`src/rtl/bat_loader_pkg.sv`:
```
// ============================================================================
// bat_loader_pkg : shared state encoding and default frame marker
// Rev 1.0
// ============================================================================
`default_nettype none

package bat_loader_pkg;

  localparam logic [7:0] SYNC_BYTE_DEFAULT = 8'hBA;

  typedef enum logic [3:0] {
    ST_IDLE  = 4'd0,
    ST_CNT_H = 4'd1,
    ST_CNT_L = 4'd2,
    ST_DAT_H = 4'd3,
    ST_DAT_L = 4'd4,
    ST_WRITE = 4'd5,
    ST_CHECK = 4'd6,
    ST_DONE  = 4'd7,
    ST_ERR   = 4'd8
  } state_e;

endpackage

`default_nettype wire

```
`src/rtl/bat_loader_xsum.sv`:
```
// ============================================================================
// bat_loader_xsum : 8-bit running XOR with synchronous clear and enable
// Rev 1.0
// ============================================================================
`default_nettype none

module bat_loader_xsum (
  input  logic       clk_i,
  input  logic       rst_ni,
  input  logic       clr_i,
  input  logic       en_i,
  input  logic [7:0] data_i,
  output logic [7:0] sum_o
);

  logic [7:0] sum_q;

  always_ff @(posedge clk_i or negedge rst_ni) begin
    if (!rst_ni) begin
      sum_q <= 8'h00;
    end else if (clr_i) begin
      sum_q <= 8'h00;
    end else if (en_i) begin
      sum_q <= sum_q ^ data_i;
    end
  end

  assign sum_o = sum_q;

endmodule

`default_nettype wire

```
`src/rtl/bat_loader.sv`:
```
// ============================================================================
// bat_loader : receives a framed program image over a byte stream and writes
//              it into RAM while holding the CPU; checks a trailing XOR sum.
// Rev 1.0
// ============================================================================
`default_nettype none

module bat_loader
  import bat_loader_pkg::*;
#(
  parameter int         ADDRESS_WIDTH = 16,
  parameter logic [7:0] SYNC_BYTE     = SYNC_BYTE_DEFAULT
) (
  input  logic                     CLK,
  input  logic                     RST,
  input  logic [7:0]               RX_DATA,
  input  logic                     RX_VALID,
  output logic                     RX_READY,
  output logic [ADDRESS_WIDTH-1:0] ADDRESS,
  output logic [15:0]              DATA,
  output logic                     RAM_WE,
  output logic                     CPU_HOLD,
  output logic                     DONE,
  output logic                     ERROR
);

  state_e                   state_q, state_d;
  logic [15:0]              remain_q;
  logic [ADDRESS_WIDTH-1:0] ptr_q;
  logic [ADDRESS_WIDTH-1:0] addr_q;
  logic [15:0]              data_q;
  logic [7:0]               hi_q;
  logic [7:0]               xsum;
  logic                     accept;
  logic                     xsum_clr;
  logic                     xsum_en;

  assign accept   = RX_VALID & RX_READY;
  assign xsum_clr = accept && (state_q == ST_IDLE) && (RX_DATA == SYNC_BYTE);
  assign xsum_en  = accept && ((state_q == ST_CNT_H) || (state_q == ST_CNT_L) ||
                               (state_q == ST_DAT_H) || (state_q == ST_DAT_L));

  bat_loader_xsum u_xsum (
    .clk_i  (CLK),
    .rst_ni (RST),
    .clr_i  (xsum_clr),
    .en_i   (xsum_en),
    .data_i (RX_DATA),
    .sum_o  (xsum)
  );

  always_ff @(posedge CLK or negedge RST) begin
    if (!RST) begin
      state_q <= ST_IDLE;
    end else begin
      state_q <= state_d;
    end
  end

  always_comb begin
    state_d = state_q;
    unique case (state_q)
      ST_IDLE:  if (xsum_clr) state_d = ST_CNT_H;
      ST_CNT_H: if (accept) state_d = ST_CNT_L;
      ST_CNT_L: if (accept) state_d = ({remain_q[15:8], RX_DATA} == 16'd0) ? ST_CHECK : ST_DAT_H;
      ST_DAT_H: if (accept) state_d = ST_DAT_L;
      ST_DAT_L: if (accept) state_d = ST_WRITE;
      // remain_q still holds the pre-decrement count during WRITE
      ST_WRITE: state_d = (remain_q == 16'd1) ? ST_CHECK : ST_DAT_H;
      ST_CHECK: if (accept) state_d = (RX_DATA == xsum) ? ST_DONE : ST_ERR;
      ST_DONE:  state_d = ST_DONE;
      ST_ERR:   state_d = ST_ERR;
      default:  state_d = ST_IDLE;
    endcase
  end

  always_comb begin
    RX_READY = 1'b0;
    RAM_WE   = 1'b0;
    CPU_HOLD = 1'b1;
    DONE     = 1'b0;
    ERROR    = 1'b0;
    unique case (state_q)
      ST_IDLE, ST_CNT_H, ST_CNT_L, ST_DAT_H, ST_DAT_L, ST_CHECK: RX_READY = 1'b1;
      ST_WRITE: RAM_WE = 1'b1;
      ST_DONE: begin
        CPU_HOLD = 1'b0;
        DONE     = 1'b1;
      end
      ST_ERR:  ERROR = 1'b1;
      default: RX_READY = 1'b0;
    endcase
  end

  // The output address/data registers load as the LO byte is taken, so they
  // are valid during WRITE and then hold the last written word.
  always_ff @(posedge CLK or negedge RST) begin
    if (!RST) begin
      remain_q <= 16'd0;
      ptr_q    <= '0;
      addr_q   <= '0;
      data_q   <= 16'd0;
      hi_q     <= 8'd0;
    end else begin
      if (xsum_clr) begin
        remain_q <= 16'd0;
        ptr_q    <= '0;
      end
      if (accept && (state_q == ST_CNT_H)) remain_q[15:8] <= RX_DATA;
      if (accept && (state_q == ST_CNT_L)) remain_q[7:0]  <= RX_DATA;
      if (accept && (state_q == ST_DAT_H)) hi_q <= RX_DATA;
      if (accept && (state_q == ST_DAT_L)) begin
        addr_q <= ptr_q;
        data_q <= {hi_q, RX_DATA};
      end
      if (state_q == ST_WRITE) begin
        ptr_q    <= ptr_q + 1'b1;
        remain_q <= remain_q - 16'd1;
      end
    end
  end

  assign ADDRESS = addr_q;
  assign DATA    = data_q;

endmodule

`default_nettype wire
```
`config.mk`:
```
export PLATFORM = ihp-sg13g2
export DESIGN_NAME = bat_loader
export DESIGN_NICKNAME = d
export VERILOG_FILES = /design/src/rtl/bat_loader_pkg.sv /design/src/rtl/bat_loader_xsum.sv /design/src/rtl/bat_loader.sv
export SDC_FILE = /design/constraint.sdc
export NUM_CORES = 1
export LEC_CHECK = 0
export ABC_AREA = 1
export BUFFER_PORTS_ARGS = -buffer_cell sg13g2_buf_4
export CAP_MARGIN = 20
export CORE_ASPECT_RATIO = 1.4
export CORE_MARGIN = 24
export CORE_UTILIZATION = 55
export CTS_BUF_LIST = sg13g2_buf_8
export CTS_CLUSTER_SIZE = 7
export DETAILED_ROUTE_END_ITERATION = 10
export PLACE_DENSITY = 0.83
export REMOVE_ABC_BUFFERS = 1
export SYNTH_ARGS = -nofsm -noshare
export SYNTH_HDL_FRONTEND = slang
export SYNTH_SLANG_ARGS = --single-unit
```
`constraint.sdc`:
```
create_clock -name CLK -period 1.7 [get_ports CLK]
set_clock_uncertainty 0.15 [all_clocks]
set_input_delay 0.255 -clock CLK [delete_from_list [all_inputs] [get_ports CLK]]
set_output_delay 0.255 -clock CLK [all_outputs]
set_load 0.05 [all_outputs]
```
==> impl_metrics.toml <==
[run_status]
outcome = "complete, but fails checks"
violations = "fanout limit"

[synth]
yosysSeqAreaShare_pct = 56.6
syn_area_per_cell_um2 = 16.0
ys_seq_elements = 84
netlist_area_um2 = 7270
synth_cell_types = 25
yosys_warnings = 1
syn-instance-count = 454

[clock_network]
cts_sinks = 84
clkLatencyLatePin_ns = 0.23
cts_root_buffer = "buf_8"
clockBufferDepth = 2
numCtsBuffers = 17
hold_buffers = 0
clk_pin_slew_ns = 0.03
htreeDepth = 4
cts_tree = "done"

[hold_path]
hp-class = "primary input to asynchronous set/reset pin"

[timing]
drv_slew = 0
drv_fanout = 1
fmax_ghz = 0.623
period_minus_slack_ns = 1.60
fin_crit_sh_pct = 94.4
relSlewSlack_pct = 89.9
worst_slew_pin_slew_ns = 0.253
setup_viol = 0
hold_viol = 0

[worst_setup_path]
cp_max_fo = 7
critPathKind = "flop to flop"
reg2reg_depth = 9
required_ns = 1.65
worstPathArrival_ns = 1.55
end_kind = "flop"
cp-start-kind = "flop"

[floorplanning]
start_util_pct = 56.6
core_um2 = 12800
die_area_um2 = 26700
die_w_um = 145
pin_count = 48
fp-row-count = 35
nWellTaps = 0
die_y_um = 184

[global_routing]
grt_pass1_vias = 3341
antenna_found_initial = 0
grt_pass1_wl_um = 21700
grt_max_degree = 17
grtUsageTotal_pct = 7.18
overflow = 0

[routing]
first_iter_violations = 302
ant_nets = 0
vias = 3473
viasPerCell = 6.10
wirelength_um = 13800
wire_per_inst_um = 24.3
drc = 0
drt_pass1_iterations = 4

[cells_and_area]
multi_input_area_um2 = 2720
drive_gt1_share_pct = 15.3
final_net_count = 570
antenna_cells = 0
fillCellCount = 629
syn2layout_area_growth_pct = 19.9
regArea_um2 = 4120
final_util_pct = 67.9

[place]
dp_hpwl_um = 10500
numPortBuffers = 47
gp_congestion = 0.499

[power]
p_total_mw = 3.87
ir_worst_vdd_uv = 5240
power_density_nw_per_um2 = 444
p_leak_nw = 311

[flow_run]
drv_cap = 0
==> cells in the mapped netlist (all sizes together) <==
master  instances  area (um2)
xor2            9         131
nand2          70         519
nor2           50         385
nand3b          1        12.7
o21ai          38         345
a21oi          42         381
buf            11        81.6
nand4           3        32.7
and2            3        27.2
nor4            4        43.5
mux2            8         145
nand3          27         245
inv            64         357
nor2b           6        54.4
dfrbpq         84        4120
nand2b          3        27.2
xnor2           6        87.1
nor3           13         147
a22oi          12         130
==> kinds of logic (layout without fill, tap and decap cells) <==
logic type | count (synthesis) | count (layout) | synth area share (%)
AOI/OAI and AO/OA | 92 | 92 | 11.8
xor gates and xnor gates | 15 | 15 | 3.00
buffers and inverters | 75 | 190 | 6.04
DFF | 84 | 84 | 56.6
muxes | 8 | 8 | 2.00
and+or+nand+nor | 180 | 180 | 20.6
==> routing by layer <==
layer	routed length [um]	track usage, %	share of wire (%)	vias to the layer above
Metal1	-	-	-	1777
Metal2	7370	20.0	53	1555
Metal3	5490	9.83	40	141
Metal4	955	0.224	6.9	0
Metal5	0	0	0	-
==> report_power, final <==
part	switching [mW]	internal, mW	total [mW]
logic	0.0497	0.0211	0.0709
clock network	0.516	0.749	1.27
registers	0	2.54	2.54
total	0.566	3.30	3.87
==> layout make-up <==
class / count / area share [%]
flip-flops and latches: 84 / 47.2
multi-input cells: 295 / 31.2
repair buffers: 97 / 12.1
clock buffers: 17 / 4.60
inverters: 64 / 4.12
clock inverters: 12 / 0.750
==> timing repair <==
action | CTS | global route
setup buffers | 0 | 8
endpoints found under the hold margin | 0 | 0
setup endpoints to repair | 0 | 12
gates resized for setup | 0 | 5
==> sequential cells by signal, indices dropped and copies added (netlist names) <==
signal	cells
ADDRESS	16
DATA	16
hi_q	8
ptr_q	16
remain_q	16
state_q	4
u_xsum.sum_o	8
==> critical path: stages, from the launching register on <==
cell,delay (ns)
dfrbpq_1,0.25
nand3_1,0.15
nor2_1,0.11
nand2_1,0.10
nor3_2,0.14
nand3_1,0.16
nor3_2,0.15
buf_1,0.11
nand2_1,0.07
a21oi_1,0.08
==> layout by cell type, fill, tap and decap left out, types with 3 or more instances in the layout <==
| cell type | count |
|---|---|
| nor2b_1 | 6 |
| o21ai_1 | 38 |
| dfrbpq_1 | 84 |
| and2_1 | 3 |
| inv_2 | 3 |
| xor2_1 | 9 |
| nand2b_1 | 3 |
| nand2_2 | 4 |
| buf_4 | 47 |
| buf_1 | 46 |
| xnor2_1 | 6 |
| buf_2 | 4 |
| a21oi_1 | 41 |
| inv_1 | 72 |
| nor3_2 | 4 |
| mux2_1 | 8 |
| nor4_1 | 4 |
| a22oi_1 | 12 |
| nor2_2 | 6 |
| nand3_1 | 27 |
| buf_8 | 17 |
| nand4_1 | 3 |
| nor2_1 | 44 |
| nor3_1 | 9 |
| nand2_1 | 66 |
==> through the flow <==
stage	setup slack, ns	setup TNS, ns	hold slack, ns	area (um2)	instances
5_1_grt	-0.0315	-0.0727	0.0653	8710	569
6_report	0.0954	0	0.0806	8710	569
3_5_place_dp	0.0861	0	0.143	8180	532
4_1_cts	0.0596	0	0.0612	8640	561
2_1_floorplan	-0.855	-37.51	0.122	7190	443
3_3_place_gp	0.155	0	0.138	8180	532
==> final timing paths <==
kind                                      endpoint              startpoint  slack [ns]
max                          ptr_q[13]$_DFFE_PN0P_  state_q[2]$_DFFE_PN0P_         0.1
min                        ADDRESS[14]$_DFFE_PN0P_                     RST        0.08
max reg2reg                  ptr_q[13]$_DFFE_PN0P_  state_q[2]$_DFFE_PN0P_         0.1
min reg2reg                   ptr_q[2]$_DFFE_PN0P_    ptr_q[2]$_DFFE_PN0P_        0.15
max in group asynchronous      hi_q[4]$_DFFE_PN0P_                     RST        0.78
min in group CLK               hi_q[5]$_DFFE_PN0P_              RX_DATA[5]        0.08
Power figures use the tool's default switching activity.
